Note: the PDK is modified. The flow below ran on ASAP7 with modified .lib files, in which the cells' delays, pin capacitances and power were randomly rescaled. The results are therefore not those of the original ASAP7. The other PDK files (.lef, .gds, wire RC) are unchanged.

### config.mk
export PLATFORM = asap7
export DESIGN_NAME = pool2x2_stream
export DESIGN_NICKNAME = d
export VERILOG_FILES = /design/src/rtl/pool2x2_stream.sv
export SDC_FILE = /design/constraint.sdc
export NUM_CORES = 1
export LEC_CHECK = 0
export BC_NLDM_LIB_FILES = /design/modified/asap7sc7p5t_AO_RVT_FF_nldm_211120.lib /design/modified/asap7sc7p5t_INVBUF_RVT_FF_nldm_220122.lib /design/modified/asap7sc7p5t_OA_RVT_FF_nldm_211120.lib /design/modified/asap7sc7p5t_SIMPLE_RVT_FF_nldm_211120.lib /design/modified/asap7sc7p5t_SEQ_RVT_FF_nldm_220123.lib
export BUFFER_PORTS_ARGS = -buffer_cell BUFx2_ASAP7_75t_R
export CAP_MARGIN = 20
export CORE_MARGIN = 1
export CORE_UTILIZATION = 56
export CORNER = BC
export DETAILED_ROUTE_END_ITERATION = 8
export PLACE_DENSITY = 0.79
export SETUP_SLACK_MARGIN = 5.0
export SYNTH_ARGS = -nofsm -noshare
export SYNTH_HDL_FRONTEND = slang
export SYNTH_SLANG_ARGS = --single-unit
### constraint.sdc
# times in ps, capacitances in fF
create_clock -name clk -period 670 [get_ports clk]
set_clock_uncertainty 10 [all_clocks]
set_input_delay 67 -clock clk [delete_from_list [all_inputs] [get_ports clk]]
set_output_delay 67 -clock clk [all_outputs]
set_load 1 [all_outputs]
### src/rtl/pool2x2_stream.sv
// Streaming 2x2 average pooling of a row-major m x m signed feature map.
// Horizontal pair sums of even rows wait in a half-row line buffer until the odd row completes each window.
module pool2x2_stream #(
  parameter int m = 6,
  parameter int W = 16
) (
  input  logic                clk,
  input  logic                reset,
  input  logic                enable,
  input  logic                clear,
  input  logic                in_valid,
  input  logic signed [W-1:0] in_data,
  output logic                out_valid,
  output logic signed [W-1:0] out_data,
  output logic                done
);

  localparam int CW = (m > 2) ? $clog2(m) : 1;
  localparam int LW = (m > 2) ? $clog2(m / 2) : 1;

  logic [CW-1:0]       r;
  logic [CW-1:0]       c;
  logic signed [W-1:0] hold;
  logic signed [W:0]   lb [m/2];

  logic                accept;
  logic                rLast;
  logic                cLast;
  logic [LW-1:0]       lbIdx;
  logic signed [W:0]   pairSum;
  logic signed [W+1:0] winSum;

  assign accept  = enable && !clear && in_valid;
  assign rLast   = (r == CW'(m - 1));
  assign cLast   = (c == CW'(m - 1));
  assign lbIdx   = LW'(c >> 1);
  assign pairSum = (W+1)'(hold) + (W+1)'(in_data);
  // Full window sum is two bits wider than a sample so four extremes cannot wrap.
  assign winSum  = (W+2)'(lb[lbIdx]) + (W+2)'(hold) + (W+2)'(in_data);

  // Counters, held left sample and the registered pooled output.
  always_ff @(posedge clk or negedge reset) begin
    if (!reset) begin
      r         <= '0;
      c         <= '0;
      hold      <= '0;
      out_valid <= 1'b0;
      out_data  <= '0;
      done      <= 1'b0;
    end else begin
      out_valid <= 1'b0;
      done      <= 1'b0;
      if (enable) begin
        if (clear) begin
          r    <= '0;
          c    <= '0;
          hold <= '0;
        end else if (in_valid) begin
          if (!c[0]) hold <= in_data;
          if (r[0] && c[0]) begin
            out_valid <= 1'b1;
            out_data  <= W'(winSum >>> 2);
            done      <= rLast && cLast;
          end
          if (cLast) begin
            c <= '0;
            r <= rLast ? '0 : r + 1'b1;
          end else begin
            c <= c + 1'b1;
          end
        end
      end
    end
  end

  // Every entry is rewritten on an even row before the odd row reads it, so no reset is needed.
  always_ff @(posedge clk) begin
    if (accept && !r[0] && c[0]) lb[lbIdx] <= pairSum;
  end

endmodule

### asap7_excerpts/config.mk
# From asap7/config.mk (excerpt)
# A value set with ?= is a default, which the design's own settings replace.
export DONT_USE_CELLS          = *x1p*_ASAP7* *xp*_ASAP7*
export DONT_USE_CELLS          += SDF* ICG*
export IO_PLACER_H             ?= M4
export IO_PLACER_V             ?= M5
export PLACE_DENSITY ?= 0.60
export MIN_ROUTING_LAYER       ?= M2
export MIN_CLK_ROUTING_LAYER   ?= M4
export MAX_ROUTING_LAYER       ?= M7
### asap7_excerpts/tech.lef
# From asap7/lef/asap7_tech_1x_201209.lef (excerpt)
LAYER M1
  TYPE ROUTING ;
  DIRECTION VERTICAL ;
  PITCH 0.036 ;
  WIDTH 0.018 ;
END M1
LAYER M2
  TYPE ROUTING ;
  DIRECTION HORIZONTAL ;
  WIDTH 0.018 ;
  PITCH 0.045 0.036 ;
END M2
LAYER M3
  TYPE ROUTING ;
  DIRECTION VERTICAL ;
  PITCH 0.036 ;
  WIDTH 0.018 ;
END M3
LAYER M4
  TYPE ROUTING ;
  DIRECTION HORIZONTAL ;
  PITCH 0.048 ;
  WIDTH 0.024 ;
END M4
LAYER M5
  TYPE ROUTING ;
  DIRECTION VERTICAL ;
  PITCH 0.048 ;
  WIDTH 0.024 ;
END M5
LAYER M6
  TYPE ROUTING ;
  DIRECTION HORIZONTAL ;
  PITCH 0.064 ;
  WIDTH 0.032 ;
END M6
LAYER M7
  TYPE ROUTING ;
  DIRECTION VERTICAL ;
  PITCH 0.064 ;
  WIDTH 0.032 ;
  TYPE ROUTING ;
  DIRECTION VERTICAL ;
END M7
# From asap7/lef/asap7sc7p5t_28_R_1x_220121a.lef (excerpt)
SITE asap7sc7p5t
  CLASS CORE ;
  SIZE 0.054 BY 0.270 ;
END asap7sc7p5t
### asap7_excerpts/setRC.tcl
# From asap7/setRC.tcl (excerpt)
# Resistance in kohm and capacitance in fF, per um of wire. Final timing uses extracted values instead.
set_layer_rc -layer M2 -resistance 4.62311E-02 -capacitance 1.84542E-01
set_layer_rc -layer M3 -resistance 3.63251E-02 -capacitance 1.53955E-01
set_layer_rc -layer M4 -resistance 2.03083E-02 -capacitance 1.89434E-01
set_layer_rc -layer M5 -resistance 1.93005E-02 -capacitance 1.71593E-01
set_layer_rc -layer M6 -resistance 1.18619E-02 -capacitance 1.76146E-01
set_layer_rc -layer M7 -resistance 1.25311E-02 -capacitance 1.47030E-01
set_wire_rc -signal -resistance 3.23151E-02 -capacitance 1.73323E-01
set_wire_rc -clock -resistance 5.13971E-02 -capacitance 1.44549E-01
### asap7_excerpts/modified/cells.lib
/* modified .lib (not the original values) */
/* Excerpt of the modified library that the flow read. Cells: for some kinds of gate, the type with
   the most total area after synthesis of the first run. It also covers part of the worst setup path
   after synthesis of the first run. Delay tables are given for some arcs of that path, cut to the
   rows and columns near its slews and loads. Of an arc's conditions, only those that set its delay
   on the path are kept. Further tables are examples, with their first few index points only. All
   files have the units and conditions of the first. Everything else is left out. */
/* /design/modified/asap7sc7p5t_AO_RVT_FF_nldm_211120.lib (modified) */
library (asap7sc7p5t_AO_RVT_FF_nldm_211120) {
  delay_model : table_lookup;
  capacitive_load_unit (1,ff);
  leakage_power_unit : "1pW";
  time_unit : "1ps";
  voltage_unit : "1V";
  nom_voltage : 0.77;
  lu_table_template (delay_template_7x7_x1) {
    variable_1 : input_net_transition;
    variable_2 : total_output_net_capacitance;
  }
  power_lut_template (power_template_7x7_x1) {
    variable_1 : input_transition_time;
    variable_2 : total_output_net_capacitance;
  }
  cell (AO21x1_ASAP7_75t_R) {
    area : 0.08748;
    leakage_power () {
      value : 65.6121;
    }
    pin (Y) {
      direction : output;
      function : "(A1 * A2) + (B)";
      max_capacitance : 46.08;
      timing () {
        related_pin : "B";
        timing_sense : positive_unate;
        timing_type : combinational;
        when : "(!A1 * A2)";
        cell_fall (delay_template_7x7_x1) {
          index_1 ("10, 20");
          index_2 ("1.44, 2.88");
          values ( \
            "20.6625, 24.9353", \
            "23.0471, 27.3457" \
          );
        }
      }
      internal_power () {
        related_pin : "B";
        when : "(!A1 * !A2)";
        rise_power (power_template_7x7_x1) {
          index_1 ("5, 10");
          index_2 ("0.72, 1.44");
          values ( \
            "0.0847028, 0.0886876", \
            "0.0806358, 0.0839147" \
          );
        }
      }
    }
    pin (A1) {
      direction : input;
      capacitance : 0.651008;
    }
    pin (A2) {
      direction : input;
      capacitance : 0.665882;
    }
    pin (B) {
      direction : input;
      capacitance : 0.666186;
    }
  }
}
/* /design/modified/asap7sc7p5t_INVBUF_RVT_FF_nldm_220122.lib (modified) */
library (asap7sc7p5t_INVBUF_RVT_FF_nldm_211120) {
  lu_table_template (delay_template_7x7_x1) {
    variable_1 : input_net_transition;
    variable_2 : total_output_net_capacitance;
  }
  cell (BUFx2_ASAP7_75t_R) {
    area : 0.0729;
    leakage_power () {
      value : 96.5462;
    }
    pin (Y) {
      direction : output;
      function : "A";
      max_capacitance : 92.16;
      timing () {
        related_pin : "A";
        timing_sense : positive_unate;
        timing_type : combinational;
        cell_fall (delay_template_7x7_x1) {
          index_1 ("5, 10, 20, 40, 80");
          index_2 ("2.88, 5.76, 11.52, 23.04");
          values ( \
            "28.402, 35.3462, 47.9807, 72.4755", \
            "31.3861, 38.277, 50.9076, 75.4295", \
            "37.0905, 43.9863, 56.5401, 81.0486", \
            "45.9792, 53.1101, 65.8289, 90.3686", \
            "58.3636, 65.6909, 78.7618, 103.236" \
          );
        }
      }
    }
    pin (A) {
      direction : input;
      capacitance : 0.600124;
    }
  }
  cell (INVx1_ASAP7_75t_R) {
    area : 0.04374;
    leakage_power () {
      value : 36.8563;
    }
    pin (Y) {
      direction : output;
      function : "!A";
      max_capacitance : 46.08;
      timing () {
        related_pin : "A";
        timing_sense : negative_unate;
        timing_type : combinational;
        cell_rise (delay_template_7x7_x1) {
          index_1 ("20, 40, 80");
          index_2 ("1.44, 2.88");
          values ( \
            "20.4516, 28.4515", \
            "27.2336, 37.95", \
            "36.7987, 51.084" \
          );
        }
      }
    }
    pin (A) {
      direction : input;
      capacitance : 0.991388;
    }
  }
}
/* /design/modified/asap7sc7p5t_OA_RVT_FF_nldm_211120.lib (modified) */
library (asap7sc7p5t_OA_RVT_FF_nldm_211120) {
  lu_table_template (delay_template_7x7_x1) {
    variable_1 : input_net_transition;
    variable_2 : total_output_net_capacitance;
  }
  cell (OA21x2_ASAP7_75t_R) {
    area : 0.10206;
    leakage_power () {
      value : 107.738;
    }
    pin (Y) {
      direction : output;
      function : "(A1 * B) + (A2 * B)";
      max_capacitance : 92.16;
    }
    pin (A1) {
      direction : input;
      capacitance : 0.717294;
    }
    pin (A2) {
      direction : input;
      capacitance : 0.752248;
    }
    pin (B) {
      direction : input;
      capacitance : 0.738132;
    }
  }
  cell (OA22x2_ASAP7_75t_R) {
    area : 0.1458;
    pin (Y) {
      direction : output;
      function : "(A1 * B1) + (A1 * B2) + (A2 * B1) + (A2 * B2)";
      max_capacitance : 92.16;
      timing () {
        related_pin : "A2";
        timing_sense : positive_unate;
        timing_type : combinational;
        when : "(!A1 * B1 * !B2)";
        cell_fall (delay_template_7x7_x1) {
          index_1 ("10, 20");
          index_2 ("1.44, 2.88, 5.76");
          values ( \
            "23.5891, 26.8144, 32.1315", \
            "27.2275, 30.4429, 35.7596" \
          );
        }
      }
    }
    pin (A1) {
      direction : input;
      capacitance : 0.708544;
    }
    pin (A2) {
      direction : input;
      capacitance : 0.753526;
    }
    pin (B1) {
      direction : input;
      capacitance : 0.653315;
    }
    pin (B2) {
      direction : input;
      capacitance : 0.717119;
    }
  }
}
/* /design/modified/asap7sc7p5t_SIMPLE_RVT_FF_nldm_211120.lib (modified) */
library (asap7sc7p5t_SIMPLE_RVT_FF_nldm_250407) {
  lu_table_template (delay_template_7x7) {
    variable_1 : input_net_transition;
    variable_2 : total_output_net_capacitance;
  }
  power_lut_template (power_template_7x7) {
    variable_1 : input_transition_time;
    variable_2 : total_output_net_capacitance;
  }
  cell (AND2x2_ASAP7_75t_R) {
    area : 0.08748;
    cell_leakage_power : 122.462;
    leakage_power () {
      value : 122.462;
    }
    pin (Y) {
      direction : output;
      function : "(A * B)";
      max_capacitance : 92.16;
      timing () {
        related_pin : "A";
        timing_sense : positive_unate;
        timing_type : combinational;
        cell_rise (delay_template_7x7) {
          index_1 ("5, 10");
          index_2 ("1.44, 2.88");
          values ( \
            "18.6179, 21.8059", \
            "19.8606, 23.0455" \
          );
        }
      }
    }
    pin (A) {
      direction : input;
      capacitance : 0.689943;
    }
    pin (B) {
      direction : input;
      capacitance : 0.703953;
    }
  }
  cell (FAx1_ASAP7_75t_R) {
    area : 0.20412;
    cell_leakage_power : 197.785;
    leakage_power () {
      value : 197.785;
    }
    pin (CON) {
      direction : output;
      function : "(!A * !B) + (!A * !CI) + (!B * !CI)";
      max_capacitance : 46.08;
    }
    pin (SN) {
      direction : output;
      function : "(A * B * !CI) + (A * !B * CI) + (!A * B * CI) + (!A * !B * !CI)";
      max_capacitance : 46.08;
      timing () {
        related_pin : "CON";
        timing_sense : negative_unate;
        timing_type : combinational_fall;
        when : "(A * B * !CI)";
        cell_fall (delay_template_7x7) {
          index_1 ("80, 160");
          index_2 ("1.44, 2.88, 5.76");
          values ( \
            "28.3922, 39.2152, 56.1825", \
            "35.3819, 49.8397, 72.6364" \
          );
        }
      }
    }
    pin (A) {
      direction : input;
      capacitance : 2.53367;
    }
    pin (B) {
      direction : input;
      capacitance : 2.78006;
    }
    pin (CI) {
      direction : input;
      capacitance : 2.0476;
    }
  }
  cell (NAND2x1_ASAP7_75t_R) {
    area : 0.08748;
    cell_leakage_power : 86.1669;
    leakage_power () {
      value : 86.1669;
    }
    pin (Y) {
      direction : output;
      function : "(!A) + (!B)";
      max_capacitance : 46.08;
      timing () {
        related_pin : "B";
        timing_sense : negative_unate;
        timing_type : combinational;
        cell_rise (delay_template_7x7) {
          index_1 ("5, 10, 20, 40");
          index_2 ("0.72, 1.44");
          values ( \
            "9.28212, 12.385", \
            "11.6278, 14.7754", \
            "14.9688, 19.1316", \
            "19.8613, 25.3151" \
          );
        }
      }
      internal_power () {
        related_pin : "B";
        rise_power (power_template_7x7) {
          index_1 ("5, 10");
          index_2 ("0.72, 1.44");
          values ( \
            "0.230503, 0.252014", \
            "0.210232, 0.228896" \
          );
        }
      }
    }
    pin (A) {
      direction : input;
      capacitance : 1.21925;
    }
    pin (B) {
      direction : input;
      capacitance : 1.22102;
    }
  }
  cell (NOR2x1_ASAP7_75t_R) {
    area : 0.08748;
    cell_leakage_power : 41.7443;
    leakage_power () {
      value : 41.7443;
    }
    pin (Y) {
      direction : output;
      function : "(!A * !B)";
      max_capacitance : 46.08;
      timing () {
        related_pin : "A";
        timing_sense : negative_unate;
        timing_type : combinational;
        cell_rise (delay_template_7x7) {
          index_1 ("5, 10, 20");
          index_2 ("0.72, 1.44, 2.88");
          values ( \
            "10.8458, 13.8654, 19.7715", \
            "12.7939, 15.91, 21.8456", \
            "15.3038, 19.0189, 25.6143" \
          );
        }
      }
    }
    pin (A) {
      direction : input;
      capacitance : 1.49253;
    }
    pin (B) {
      direction : input;
      capacitance : 1.51274;
    }
  }
  cell (OR2x2_ASAP7_75t_R) {
    area : 0.08748;
    cell_leakage_power : 158.063;
    leakage_power () {
      value : 158.063;
    }
    pin (Y) {
      direction : output;
      function : "(A) + (B)";
      max_capacitance : 92.16;
    }
    pin (A) {
      direction : input;
      capacitance : 0.67746;
    }
    pin (B) {
      direction : input;
      capacitance : 0.67501;
    }
  }
  cell (OR3x1_ASAP7_75t_R) {
    area : 0.08748;
    pin (Y) {
      direction : output;
      function : "(A) + (B) + (C)";
      max_capacitance : 46.08;
      timing () {
        related_pin : "B";
        timing_sense : positive_unate;
        timing_type : combinational;
        cell_fall (delay_template_7x7) {
          index_1 ("5, 10, 20");
          index_2 ("1.44, 2.88, 5.76, 11.52");
          values ( \
            "25.0486, 29.9457, 38.4392, 54.1701", \
            "26.2575, 31.1486, 39.6544, 55.3878", \
            "28.7851, 33.6866, 42.1926, 57.9285" \
          );
        }
      }
    }
    pin (A) {
      direction : input;
      capacitance : 0.77136;
    }
    pin (B) {
      direction : input;
      capacitance : 0.723561;
    }
    pin (C) {
      direction : input;
      capacitance : 0.762596;
    }
  }
  cell (TIEHIx1_ASAP7_75t_R) {
    area : 0.04374;
    cell_leakage_power : 0.657283;
    leakage_power () {
      value : 0.657283;
    }
    pin (H) {
      direction : output;
      function : "1";
    }
  }
  cell (XNOR2x2_ASAP7_75t_R) {
    area : 0.16038;
    cell_leakage_power : 137.385;
    leakage_power () {
      value : 137.385;
    }
    pin (Y) {
      direction : output;
      function : "(A * B) + (!A * !B)";
      max_capacitance : 92.16;
      timing () {
        related_pin : "A";
        timing_sense : positive_unate;
        timing_type : combinational;
        when : "B";
        cell_fall (delay_template_7x7) {
          index_1 ("10, 20");
          index_2 ("1.44, 2.88, 5.76");
          values ( \
            "27.4686, 30.9648, 36.7114", \
            "30.5274, 34.006, 39.7528" \
          );
        }
      }
    }
    pin (A) {
      direction : input;
      capacitance : 1.32033;
    }
    pin (B) {
      direction : input;
      capacitance : 1.23749;
    }
  }
}
/* /design/modified/asap7sc7p5t_SEQ_RVT_FF_nldm_220123.lib (modified) */
library (asap7sc7p5t_SEQ_RVT_FF_nldm_220123) {
  lu_table_template (delay_template_7x7) {
    variable_1 : input_net_transition;
    variable_2 : total_output_net_capacitance;
  }
  power_lut_template (passive_power_template_7x1) {
    variable_1 : input_transition_time;
  }
  cell (DFFASRHQNx1_ASAP7_75t_R) {
    area : 0.37908;
    leakage_power () {
      value : 162.07;
    }
    pin (QN) {
      direction : output;
      function : "IQN";
      max_capacitance : 46.08;
      timing () {
        related_pin : "CLK";
        timing_sense : non_unate;
        timing_type : rising_edge;
        cell_fall (delay_template_7x7) {
          index_1 ("5, 10, 20");
          index_2 ("0.72, 1.44, 2.88");
          values ( \
            "35.4267, 39.2275, 45.3539", \
            "36.913, 40.7186, 46.8457", \
            "39.6311, 43.4307, 49.5661" \
          );
        }
      }
    }
    pin (CLK) {
      direction : input;
      capacitance : 0.618877;
      internal_power () {
        when : "(!D * !RESETN * !SETN * !QN)";
        rise_power (passive_power_template_7x1) {
          index_1 ("5, 10, 20");
          values ( \
            "0.17394, 0.171423, 0.168985" \
          );
        }
      }
    }
    pin (D) {
      direction : input;
      capacitance : 0.766818;
    }
    pin (RESETN) {
      direction : input;
      capacitance : 0.987578;
    }
    pin (SETN) {
      direction : input;
      capacitance : 1.43229;
    }
    ff (IQN,IQNN) {
      clear : "!SETN";
      clocked_on : "CLK";
      next_state : "!D";
      preset : "!RESETN";
    }
  }
}
The following results are with the modified .lib, not the original.
# The excerpt's cells in the synthesized netlist of the first run
[synth_cells_by_type] cell="DFFASRHQNx1" count=40 area_um2=15.163
[synth_cells_by_type] cell="AO21x1" count=71 area_um2=6.211
[synth_cells_by_type] cell="NAND2x1" count=55 area_um2=4.811
[synth_cells_by_type] cell="XNOR2x2" count=30 area_um2=4.811
[synth_cells_by_type] cell="OA21x2" count=42 area_um2=4.287
[synth_cells_by_type] cell="FAx1" count=20 area_um2=4.082
[synth_cells_by_type] cell="INVx1" count=85 area_um2=3.718
[synth_cells_by_type] cell="AND2x2" count=34 area_um2=2.974
[synth_cells_by_type] cell="NOR2x1" count=28 area_um2=2.449
[synth_cells_by_type] cell="OR2x2" count=25 area_um2=2.187
[synth_cells_by_type] cell="BUFx2" count=28 area_um2=2.041
[synth_cells_by_type] cell="OR3x1" count=16 area_um2=1.400
[synth_cells_by_type] cell="OA22x2" count=1 area_um2=0.146
[synth_cells_by_type] cell="TIEHIx1" count=1 area_um2=0.044
[synth_cells_by_type] cell="other types (34)" count=217 area_um2=35.473
[synth_cells_by_type] cell="all cells" count=693 area_um2=89.798

# Slew, load and delay along the worst setup path after synthesis of the first run
# Ideal clock, no wire load.
[synth_launch] kind="register -> register" launch_clk_at_ps=0.0
[synth_arcs] cell="DFFASRHQNx1" pins="CLK->QN" edge_in_out="rise->fall" input_transition_ps=0.0 fanout=1 output_load_fF=0.60 cell_delay_ps=33.3 t_out_ps=33.3
[synth_arcs] cell="BUFx2" pins="A->Y" edge_in_out="fall->fall" input_transition_ps=13.2 fanout=6 output_load_fF=5.08 cell_delay_ps=38.5 t_out_ps=71.8
[synth_arcs] cell="BUFx2" pins="A->Y" edge_in_out="fall->fall" input_transition_ps=28.6 fanout=10 output_load_fF=10.11 cell_delay_ps=57.4 t_out_ps=129.2
[synth_arcs] cell="BUFx2" pins="A->Y" edge_in_out="fall->fall" input_transition_ps=51.1 fanout=10 output_load_fF=8.25 cell_delay_ps=62.2 t_out_ps=191.4
[synth_arcs] cell="OA211x2" pins="A1->Y" edge_in_out="fall->fall" input_transition_ps=44.3 fanout=1 output_load_fF=0.67 cell_delay_ps=35.7 t_out_ps=227.0
[synth_arcs] cell="AO21x1" pins="B->Y" edge_in_out="fall->fall" input_transition_ps=11.7 fanout=1 output_load_fF=2.05 cell_delay_ps=22.9 t_out_ps=249.9
[synth_arcs] cell="FAx1" pins="CI->CON" edge_in_out="fall->rise" input_transition_ps=15.8 fanout=4 output_load_fF=4.62 cell_delay_ps=47.0 t_out_ps=296.9
[synth_arcs] cell="FAx1" pins="CON->SN" edge_in_out="rise->fall" input_transition_ps=88.0 fanout=3 output_load_fF=3.72 cell_delay_ps=45.4 t_out_ps=342.3
[synth_arcs] cell="INVx1" pins="A->Y" edge_in_out="fall->rise" input_transition_ps=74.3 fanout=1 output_load_fF=2.78 cell_delay_ps=48.2 t_out_ps=390.5
[synth_arcs] cell="FAx1" pins="B->CON" edge_in_out="rise->fall" input_transition_ps=59.4 fanout=2 output_load_fF=2.14 cell_delay_ps=39.8 t_out_ps=430.3
[synth_arcs] cell="MAJx2" pins="A->Y" edge_in_out="fall->fall" input_transition_ps=49.6 fanout=1 output_load_fF=1.34 cell_delay_ps=37.7 t_out_ps=468.0
[synth_arcs] cell="MAJx2" pins="C->Y" edge_in_out="fall->fall" input_transition_ps=12.6 fanout=3 output_load_fF=2.67 cell_delay_ps=29.8 t_out_ps=497.8
[synth_arcs] cell="OA211x2" pins="A1->Y" edge_in_out="fall->fall" input_transition_ps=16.9 fanout=2 output_load_fF=1.43 cell_delay_ps=30.8 t_out_ps=528.6
[synth_arcs] cell="OA22x2" pins="A2->Y" edge_in_out="fall->fall" input_transition_ps=13.9 fanout=1 output_load_fF=0.72 cell_delay_ps=23.4 t_out_ps=552.0
[synth_arcs] cell="OR3x1" pins="B->Y" edge_in_out="fall->fall" input_transition_ps=8.6 fanout=4 output_load_fF=3.82 cell_delay_ps=33.6 t_out_ps=585.6
[synth_arcs] cell="OA31x2" pins="A2->Y" edge_in_out="fall->fall" input_transition_ps=26.8 fanout=1 output_load_fF=1.32 cell_delay_ps=26.1 t_out_ps=611.7
[synth_arcs] cell="XNOR2x2" pins="A->Y" edge_in_out="fall->fall" input_transition_ps=11.6 fanout=1 output_load_fF=1.22 cell_delay_ps=27.4 t_out_ps=639.1
[synth_arcs] cell="NAND2x1" pins="B->Y" edge_in_out="fall->rise" input_transition_ps=10.9 fanout=1 output_load_fF=0.74 cell_delay_ps=12.0 t_out_ps=651.1
[synth_arcs] cell="OA21x2" pins="B->Y" edge_in_out="rise->rise" input_transition_ps=20.0 fanout=1 output_load_fF=0.77 cell_delay_ps=22.0 t_out_ps=673.1
[synth_path_end] arrival_time_ps=673.1 required_ps=645.6 path_slack_ps=-27.5

The following results are with the modified .lib, not the original.
==> flow_summary.yaml, run 1 <==
run_status:
  status: "completed"
power:
  comb_pwr_share_pct: 73.0
  power_report.internal_total_mw: 0.5265
  p_leak_nw: 63.57
  p_seq_share_pct: 16.2
  power_switching_share_pct: 51.65
  powerDensity_nw_per_um2: 11220
  p_sw_mw: 0.5624
  p_clk_share_pct: 10.8
  peakVddDrop_mv: 2.993
sta:
  grt_setup_unrepaired: "no"
  final_min_period_over_clock_period_pct: 93.94
  setup-tns-final_ps: 0
  fmaxAchievable_mhz: 1589
  setup-violations-final: 0
  worst-slew-pin-transition_ps: 246.0
  report.final.hold_viol_count: 0
  report.final.slew_viol_count: 0
  min_period_ps: 629.4
  slew_headroom_pct: 23.13
layout:
  post_route_cells_drive_above_1_share_pct: 36.77
  n_fill_cell: 816
  post_layout_nonfiller_instances: 859
  nets: 803
  regArea_um2: 30.03
  post-route-cell-area_um2: 97.09
  layout_commonest_cell: "INVx1_ASAP7_75t_R"
  mostFrequentLayoutCells: "INVx1_ASAP7_75t_R, AO21x1_ASAP7_75t_R, NAND2x1_ASAP7_75t_R"
  area_delta_synth_final_pct: 8.118
  insertedDiodeCount: 0
  multi_input_comb_area_um2: 52.60
yosys:
  avgSynthCellArea_um2: 0.1296
  synthesis.instances: 693
  sequential_fraction_of_the_synthesis_area_pct: 33.45
  ys_types: 48
  dominantRegCellSynth: "DFFHQNx1_ASAP7_75t_R"
  async_s_r_ff_share_synth_pct: 43.96
  syn-cell-area_um2: 89.80
  postSynthRegisterBits: 91
  yosysWarningCount: 1
place:
  globalplace.congestion: 0.5645
  dp_area_um2: 94.65
  io_buffer_count: 38
  place.detailed.instances: 833
  dp.final_hpwl_um: 1312
routing:
  remaining_antenna_violation_count: 0
  wl_um: 1708
  drc: 0
  m3_wirelength_um: 893
  post_drt_wl_per_cell_um: 1.988
  detail_route.first_pass.iterations: 4
  vias: 6231
  wl_m4_um: 173
  detail_route.vias_per_cell: 7.254
  top_layer_used: "M5"
  drt-initial-drc-count: 175
  routed_length_on_m2_um: 597
cts:
  post_cts.repair.setup_buffers: 0
  cts_sinks: 91
  clock_tree.htree_level_count: 3
  worst_setup_hold_path_clk_slew_ps: 41
  cts_buffers: 9
  clock_tree.buffer_depth: 2
  worst_skew_pair.late_latency_ps: 98
  tritoncts: "done"
  cts-root-buf: "BUFx4_ASAP7_75t_R"
setup_path:
  worst_ep_arrival_time_ps: 702
  critPathMaxFanout: 11
  worst-endpoint-required_ps: 743
  worstSetupPathType: "flip-flop to flip-flop"
  endpoint_kind: "flip-flop"
  reg2reg_setup_slack_ps: 41
  critPathLaunchType: "flip-flop"
  reg2reg_depth: 14
floorplanning:
  ioPinCount: 39
  core_area_um2: 156.9
  effective_utilization_at_floorplan_pct: 57.22
  die_area_um2: 215.0
  core.rowCount: 46
  dieHeight_um: 14.66
  die_w_um: 14.66
hold_path:
  min_path_cells: 2
  hold_class: "primary input to flip-flop"
global_route:
  wire_length_of_the_first_global_routing_pass_um: 2719
  maximum_number_of_pins_on_one_net_before_global_route_repair: 41
  grt_pass1_vias: 5716
  grt_use_total_pct: 9.932
  globalRoute.totalOverflow: 0
job:
  maxCapViolations: 0
routing by layer:
layer	GRT usage, %	up-vias
M1	-	2374
M2	21.87	3432
M3	21.26	382
M4	2.084	43
M5	2.967	0
M6	0	0
M7	0	-
area by class of cell:
| type | instances | area share (%) |
|---|---|---|
| multi-input combinational | 473 | 54.18 |
| sequential | 91 | 30.94 |
| timing repair buffer | 56 | 4.325 |
| inverter | 91 | 4.235 |
| tap | 92 | 2.763 |
| tie | 40 | 1.802 |
| clock buffer | 13 | 1.547 |
| clock inverter | 3 | 0.2102 |
sequential cells by signal, summed over array words and instances (netlist names):
register	count
c	3
done	1
hold	16
lb	51
out_data	16
out_valid	1
r	3
repair_timing:
item	4_1_cts	5_1_grt
hold endpoints to repair	6	4
resized for setup	0	0
hold buffers	6	4
kinds of logic (layout without fill, tap and decap cells):
kind of cell,after synthesis,count (layout),synth area share (%)
buffers and inverters,128,163,7.923
AO/OA/AOI/OAI,184,184,22.15
adder cells (fa/ha/maj),47,47,8.492
AND/OR/NAND/NOR,194,194,19.35
other,1,40,0.04871
XOR/XNOR,48,48,8.589
flip-flops,91,91,33.45
worst paths after layout:
kind	to	from
min reg2reg	lb[0][1]	lb[0][1]
min	hold[2]	in_data[2]
max in group asynchronous	hold[4]	reset
max reg2reg	out_data[13]	c[2]
min in group asynchronous	out_data[1]	reset
max	out_data[13]	c[2]
worst max-delay path, stage by stage, from the launching register on:
cell and delay, ps:
DFFASRHQNx1_ASAP7_75t_R 68, OA211x2_ASAP7_75t_R 51, AO21x1_ASAP7_75t_R 25, FAx1_ASAP7_75t_R 99, INVx1_ASAP7_75t_R 57, FAx1_ASAP7_75t_R 46
MAJx2_ASAP7_75t_R 41, MAJx2_ASAP7_75t_R 31, OA211x2_ASAP7_75t_R 32, OA22x2_ASAP7_75t_R 24, OR3x1_ASAP7_75t_R 35, OA31x2_ASAP7_75t_R 27
XNOR2x2_ASAP7_75t_R 28, NAND2x1_ASAP7_75t_R 12, OA21x2_ASAP7_75t_R 26
power by group through the flow:
stage / combinational [mW] / clock, mW / sequential (mW)
after floorplan: 0.722 / 0 / 0.173
after global routing: 0.828 / 0.124 / 0.179
after CTS: 0.794 / 0.119 / 0.177
after global placement: 0.783 / 0 / 0.179
final: 0.795 / 0.118 / 0.177
after detailed placement: 0.792 / 0 / 0.180
synthesized netlist by cell type (all sizes together), types with 2 or more instances:
cell	count	area, um^2
OA211	21	2.449
AOI21	4	0.4666
DFFHQN	51	14.87
OR3	18	1.633
OR2	25	2.187
AOI22	4	0.5832
AND2	34	2.974
XOR2	17	2.726
OAI21	6	0.6998
AND4	5	0.5103
AO21	71	6.211
AO221	2	0.2916
OA21	42	4.287
NAND2	55	4.811
INV	91	4.112
XNOR2	31	4.986
AO32	19	2.216
AND3	21	1.852
MAJ	27	3.543
AO22	4	0.5395
OR4	3	0.3062
NOR2	29	2.595
AOI221	6	1.225
AND5	2	0.2333
BUF	37	3.003
DFFASRHQN	40	15.16
FA	20	4.082
metrics by stage:
step	utilization, %	power [mW]	hold slack (ps)	setup slack (ps)
2_1_floorplan	-	0.8958	26.90	7.171
3_3_place_gp	60.31	0.9624	28.88	62.22
3_5_place_dp	60.31	0.9718	29.48	53.18
4_1_cts	61.68	1.089	0.5106	42.99
5_1_grt	61.86	1.132	0.03177	24.57
6_report	61.86	1.089	6.246	40.58
(Power assumes the default switching activity.)
==> inputs of run 2 (changes only) <==
- REMOVE_ABC_BUFFERS: not set -> 1
The following results are with the modified .lib, not the original.
==> flow_summary.yaml, run 2 (synthesis gave the netlist of run 1 again) <==
run_status:
  status: "completed"
setup_path:
  reg2reg_setup_slack_ps: 39
  worstSetupPathType: "flip-flop to flip-flop"
  critPathMaxFanout: 10
  longest_individual_stage_delay_on_the_worst_path_ps: 100
  worst_r2r_startpoint: "c[2]"
  critPathLaunchType: "flip-flop"
  crit_path_top_delay_cell: "FAx1_ASAP7_75t_R"
  regToRegEndpoint: "out_data[13]"
  endpoint_kind: "flip-flop"
  worst_ep_arrival_time_ps: 705
  reg2reg_depth: 14
  worst-endpoint-required_ps: 744
  crit_chain: "OA211x2, AO21x1, FAx1, INVx1, FAx1, MAJx2, MAJx2, OA211x2, OA22x2, OR3x1, OA31x2, XNOR2x2, NAND2x1, OA21x2"
layout:
  mostFrequentLayoutCells: "INVx1_ASAP7_75t_R, AO21x1_ASAP7_75t_R, NAND2x1_ASAP7_75t_R"
  area_delta_synth_final_pct: 8.232
  post_route_cells_drive_above_1_share_pct: 36.93
  flip_flop_count_of_the_largest_register_all_copies_and_words_added: 51
  post-route-cell-area_um2: 97.19
  regMostFlops: "lb"
  nets: 805
  reg_top3: "lb (51), hold (16), out_data (16)"
  n_fill_cell: 791
  insertedDiodeCount: 0
  layout_commonest_cell: "INVx1_ASAP7_75t_R"
floorplanning:
  die_w_um: 14.66
  dieHeight_um: 14.66
  effective_utilization_at_floorplan_pct: 57.22
  core.rowCount: 46
  die_area_um2: 215.0
  ioPinCount: 39
  core_area_um2: 156.9
sta:
  report.final.slew_viol_count: 0
  report.final.hold_viol_count: 0
  min_period_ps: 631.1
  slew_headroom_pct: 22.98
  setup-violations-final: 0
  grt_setup_unrepaired: "no"
  fmaxAchievable_mhz: 1585
  hold_ws_ps: 6.099
  final_min_period_over_clock_period_pct: 94.19
  worst-slew-pin-transition_ps: 246.5
global_route:
  maximum_number_of_pins_on_one_net_before_global_route_repair: 41
  globalRoute.totalOverflow: 0
  grt_pass1_vias: 5839
  grt_use_total_pct: 9.894
  wire_length_of_the_first_global_routing_pass_um: 2744
routing:
  vias: 6280
  routed_length_on_m2_um: 581
  post_drt_wl_per_cell_um: 1.938
  wl_m4_um: 158
  wl_um: 1669
  m3_wirelength_um: 902
  remaining_antenna_violation_count: 0
  detail_route.vias_per_cell: 7.294
  drc: 0
  detail_route.first_pass.iterations: 4
  drt-initial-drc-count: 145
cts:
  worst_skew_pair.late_latency_ps: 99
  post_cts_hold_buffer_count: 7
  worst_setup_hold_path_clk_slew_ps: 44
  cts_sinks: 91
  cts_resized: 0
  clock_tree.buffer_depth: 2
  post_cts.repair.setup_buffers: 0
  tritoncts: "done"
  clock_tree.htree_level_count: 3
  cts-root-buf: "BUFx4_ASAP7_75t_R"
  cts_buffers: 9
place:
  dp_area_um2: 94.65
  io_buffer_count: 38
  dp.final_hpwl_um: 1277
  globalplace.congestion: 0.5799
power:
  powerDensity_nw_per_um2: 11210
  peakVddDrop_mv: 4.222
  p_leak_nw: 63.64
hold_path:
  hold_path.startpoint: "clear"
  hold-path-endpoint: "r[2]"
  min_path_cells: 3
  hold_class: "primary input to flip-flop"
job:
  maxCapViolations: 0
==> run 2: cell count changes in the layout (fill, tap and decap cells not counted) <==
cell | before | now
INVx2_ASAP7_75t_R | 5 | 6
INVx4_ASAP7_75t_R | 1 | 2
BUFx4f_ASAP7_75t_R | 1 | 0
INVx3_ASAP7_75t_R | 3 | 1
BUFx3_ASAP7_75t_R | 8 | 9
BUFx12_ASAP7_75t_R | 0 | 1
BUFx16f_ASAP7_75t_R | 1 | 0
INVx5_ASAP7_75t_R | 0 | 1
INVx6_ASAP7_75t_R | 0 | 1
==> run 2: report_power, final <==
group	switching (mW)	internal, mW	leakage, nW
clock	0.0894	0.0328	1.44
combinational	0.435	0.355	52.0
sequential	0.0410	0.136	10.2
total	0.565	0.524	63.6
==> run 2: through the flow <==
step                      setup TNS, ps  setup slack, ps  utilization (%)  total power, mW  cells
after global placement                0            61.12            60.31           0.9556    833
after detailed placement              0            51.76            60.31           0.9667    833
after floorplan                  -7.241           -7.241                -           0.8892    695
final                                 0            38.90            61.93            1.089    861
after global routing                  0            21.31            61.93            1.133    861
after CTS                             0            41.76            61.70            1.091    856
==> run 2: layer usage <==
| metal | GRT usage (%) | vias up | share of wire, % |
|---|---|---|---|
| M4 | 2.755 | 33 | 9.5 |
| M7 | 0 | - | 0 |
| M3 | 22.31 | 376 | 54 |
| M2 | 21.03 | 3494 | 35 |
| M1 | - | 2377 | - |
| M6 | 0 | 0 | 0 |
| M5 | 1.552 | 0 | 1.6 |
==> run 2: layout make-up <==
| type | instances | area [um^2] | share of cell area, % |
|---|---|---|---|
| clock buffer | 11 | 1.239 | 1.275 |
| clock inverter | 5 | 0.4228 | 0.4350 |
| inverter | 91 | 4.112 | 4.230 |
| multi-input combinational | 473 | 52.60 | 54.13 |
| sequential | 91 | 30.03 | 30.90 |
| tap | 92 | 2.683 | 2.760 |
| tie | 40 | 1.750 | 1.800 |
| timing repair buffer | 58 | 4.345 | 4.470 |
==> run 2: critical path: cells and delay by family (launching register included) <==
kind / cells / cell delay [ps]
xor gates and xnor gates: 1 / 28
buffers and inverters: 1 / 56
DFF: 1 / 71
adders and majority gates: 4 / 214
and+or+nand+nor: 2 / 48
AOI/OAI and AO/OA: 6 / 186
==> run 2: worst max path at each step <==
stage | start | to | slack, ps | cells after the start
floorplan | c[1] | out_data[13] | -7 | 15
CTS | c[2] | out_data[13] | 42 | 14
global route | c[2] | out_data[13] | 21 | 14
global placement | c[2] | out_data[13] | 61 | 14
detailed placement | c[2] | out_data[13] | 52 | 14
finish | c[2] | out_data[13] | 39 | 14
==> inputs of run 3 (changes only) <==
==> constraint.sdc (replaced) <==
# times in ps, capacitances in fF
create_clock -name clk -period 580 [get_ports clk]
set_clock_uncertainty 10 [all_clocks]
set_input_delay 145 -clock clk [delete_from_list [all_inputs] [get_ports clk]]
set_output_delay 145 -clock clk [all_outputs]
set_load 1 [all_outputs]
The following results are with the modified .lib, not the original.
==> flow_summary.yaml, run 3 (synthesis gave the netlist of run 1 again) <==
layout:
  layout_commonest_cell: "INVx1_ASAP7_75t_R"
  post-route-cell-area_um2: 101.6
  n_fill_cell: 783
  finish.utilization_pct: 64.73
  mostFrequentLayoutCells: "INVx1_ASAP7_75t_R, AO21x1_ASAP7_75t_R, BUFx3_ASAP7_75t_R"
  regMostFlops: "lb"
  post_route_cells_drive_above_1_share_pct: 40.57
  area_delta_synth_final_pct: 13.14
  flip_flop_count_of_the_largest_register_all_copies_and_words_added: 51
  reg_top3: "lb (51), hold (16), out_data (16)"
  insertedDiodeCount: 0
  post_layout_nonfiller_instances: 903
  nets: 847
cts:
  cts-root-buf: "BUFx4_ASAP7_75t_R"
  worst_skew_pair.late_latency_ps: 99
  cts_buffers: 9
  clock_tree.buffer_depth: 2
  cts_sinks: 91
  tritoncts: "done"
  clock_tree.htree_level_count: 3
  worst_setup_hold_path_clk_slew_ps: 43
hold_path:
  hold_class: "flip-flop to flip-flop"
  hold_path.startpoint: "lb[0][1]"
setup_path:
  critPathMaxFanout: 3
  crit_chain: "INVx2, AND2x4, FAx1, INVx1, MAJx2, AOI221x1, AO211x2, NAND2x2, AO22x2, OR4x1, AO32x1, NAND2x1, FAx1, FAx1, BUFx3, NAND2x1, OA21x2"
  longest_individual_stage_delay_on_the_worst_path_ps: 68
  critPathLaunch: "hold[0]"
  worst_r2r_startpoint: "hold[0]"
  worstSetupPathType: "flip-flop to flip-flop"
  critPathLaunchType: "flip-flop"
  endpoint_kind: "flip-flop"
  worst_ep_arrival_time_ps: 648
  crit_path_top_delay_cell: "FAx1_ASAP7_75t_R"
  critical_path.top_delay_family: "adder cells"
  crit_top_cell: "FAx1_ASAP7_75t_R"
  worst-endpoint-required_ps: 656
  timing.critical_path.buf_inv: 3
place:
  dp.final_hpwl_um: 1328
  io_buffer_count: 38
  dp_area_um2: 98.39
  place_ws_ps: -77.77
  globalplace.congestion: 0.5667
  place.detailed.instances: 875
floorplanning:
  die_area_um2: 215.0
  core_area_um2: 156.9
  dieHeight_um: 14.66
  ioPinCount: 39
  die_w_um: 14.66
  effective_utilization_at_floorplan_pct: 57.22
  core.rowCount: 46
sta:
  slew_headroom_pct: 31.97
  final_min_period_over_clock_period_pct: 98.58
  fmaxAchievable_mhz: 1749
  grt_setup_unrepaired: "yes"
  worst-slew-pin-transition_ps: 217.7
  report.final.slew_viol_count: 0
  report.final.hold_viol_count: 0
  setup-tns-final_ps: 0
  setup-violations-final: 0
  final.setup.worst_slack_ps: 8.259
  min_period_ps: 571.7
  hold_ws_ps: 31.61
power:
  p_clk_share_pct: 10.8
  comb_pwr_share_pct: 73.8
  peakVddDrop_mv: 4.512
  power_report.internal_total_mw: 0.6538
  p_seq_share_pct: 15.5
  power_switching_share_pct: 50.75
  report.power.total_mw: 1.328
  powerDensity_nw_per_um2: 13070
  p_sw_mw: 0.6737
  p_leak_nw: 68.80
run_status:
  status: "completed"
routing:
  vias: 6418
  wl_um: 1730
  detail_route.first_pass.iterations: 4
  post_drt_wl_per_cell_um: 1.916
  detail_route.vias_per_cell: 7.107
  routed_length_on_m2_um: 589
  m3_wirelength_um: 947
  remaining_antenna_violation_count: 0
  drc: 0
  wl_m4_um: 164
  drt-initial-drc-count: 99
global_route:
  maximum_number_of_pins_on_one_net_before_global_route_repair: 24
  grt_use_total_pct: 10.04
  globalRoute.totalOverflow: 0
  wire_length_of_the_first_global_routing_pass_um: 2803
  grt_pass1_vias: 6197
job:
  maxCapViolations: 0
run 3: worst paths after layout:
kind / cells past startpoint / slack (ps) / to
worst max-delay path: 17 / 8 / lb[2][15]
worst max register to register: 17 / 8 / lb[2][15]
worst min register to register: 1 / 32 / lb[0][1]
max in group asynchronous: 2 / 366 / r[1]
min in group asynchronous: 1 / 63 / hold[15]
worst min-delay path: 1 / 32 / lb[0][1]
run 3: per-layer routing:
layer / vias to the layer above / share of wire, % / track usage, %
M1: 2462 / - / -
M6: 0 / 0 / 0
M2: 3550 / 34 / 20.62
M4: 36 / 9.5 / 2.755
M5: 0 / 1.7 / 1.629
M3: 370 / 55 / 23.23
M7: - / 0 / 0
run 3: cell type report:
cell class | count | area, um^2 | area share, %
timing repair buffer | 100 | 8.529 | 8.396
tie | 40 | 1.750 | 1.722
inverter | 91 | 4.126 | 4.061
clock inverter | 5 | 0.3937 | 0.3875
tap | 92 | 2.683 | 2.641
clock buffer | 11 | 1.341 | 1.320
sequential | 91 | 30.03 | 29.56
multi-input combinational | 473 | 52.74 | 51.91
run 3: repair_timing:
| action | 4_1_cts | 5_1_grt |
|---|---|---|
| endpoints found under the hold margin | 0 | 0 |
| pin swaps | 2 | 17 |
| endpoints found under the setup margin | 8 | 9 |
| gates resized for setup | 2 | 6 |
| gates cloned | 0 | 1 |
| setup buffers | 2 | 9 |
| hold buffers | 0 | 0 |
run 3: worst reg2reg max path: stages (launching register included):
cell	delay, ps
DFFASRHQNx1_ASAP7_75t_R	55
INVx2_ASAP7_75t_R	18
AND2x4_ASAP7_75t_R	24
FAx1_ASAP7_75t_R	28
INVx1_ASAP7_75t_R	28
MAJx2_ASAP7_75t_R	40
AOI221x1_ASAP7_75t_R	20
AO211x2_ASAP7_75t_R	32
NAND2x2_ASAP7_75t_R	12
AO22x2_ASAP7_75t_R	24
OR4x1_ASAP7_75t_R	30
AO32x1_ASAP7_75t_R	30
NAND2x1_ASAP7_75t_R	23
FAx1_ASAP7_75t_R	32
FAx1_ASAP7_75t_R	68
BUFx3_ASAP7_75t_R	43
NAND2x1_ASAP7_75t_R	16
OA21x2_ASAP7_75t_R	27
run 3: power by group through the flow:
stage	sequential [mW]	combinational (mW)	clock, mW
detailed placement	0.208	0.960	0
global route	0.209	1.02	0.150
finish	0.205	0.979	0.143
CTS	0.204	0.965	0.144
global placement	0.207	0.946	0
floorplan	0.218	0.809	0
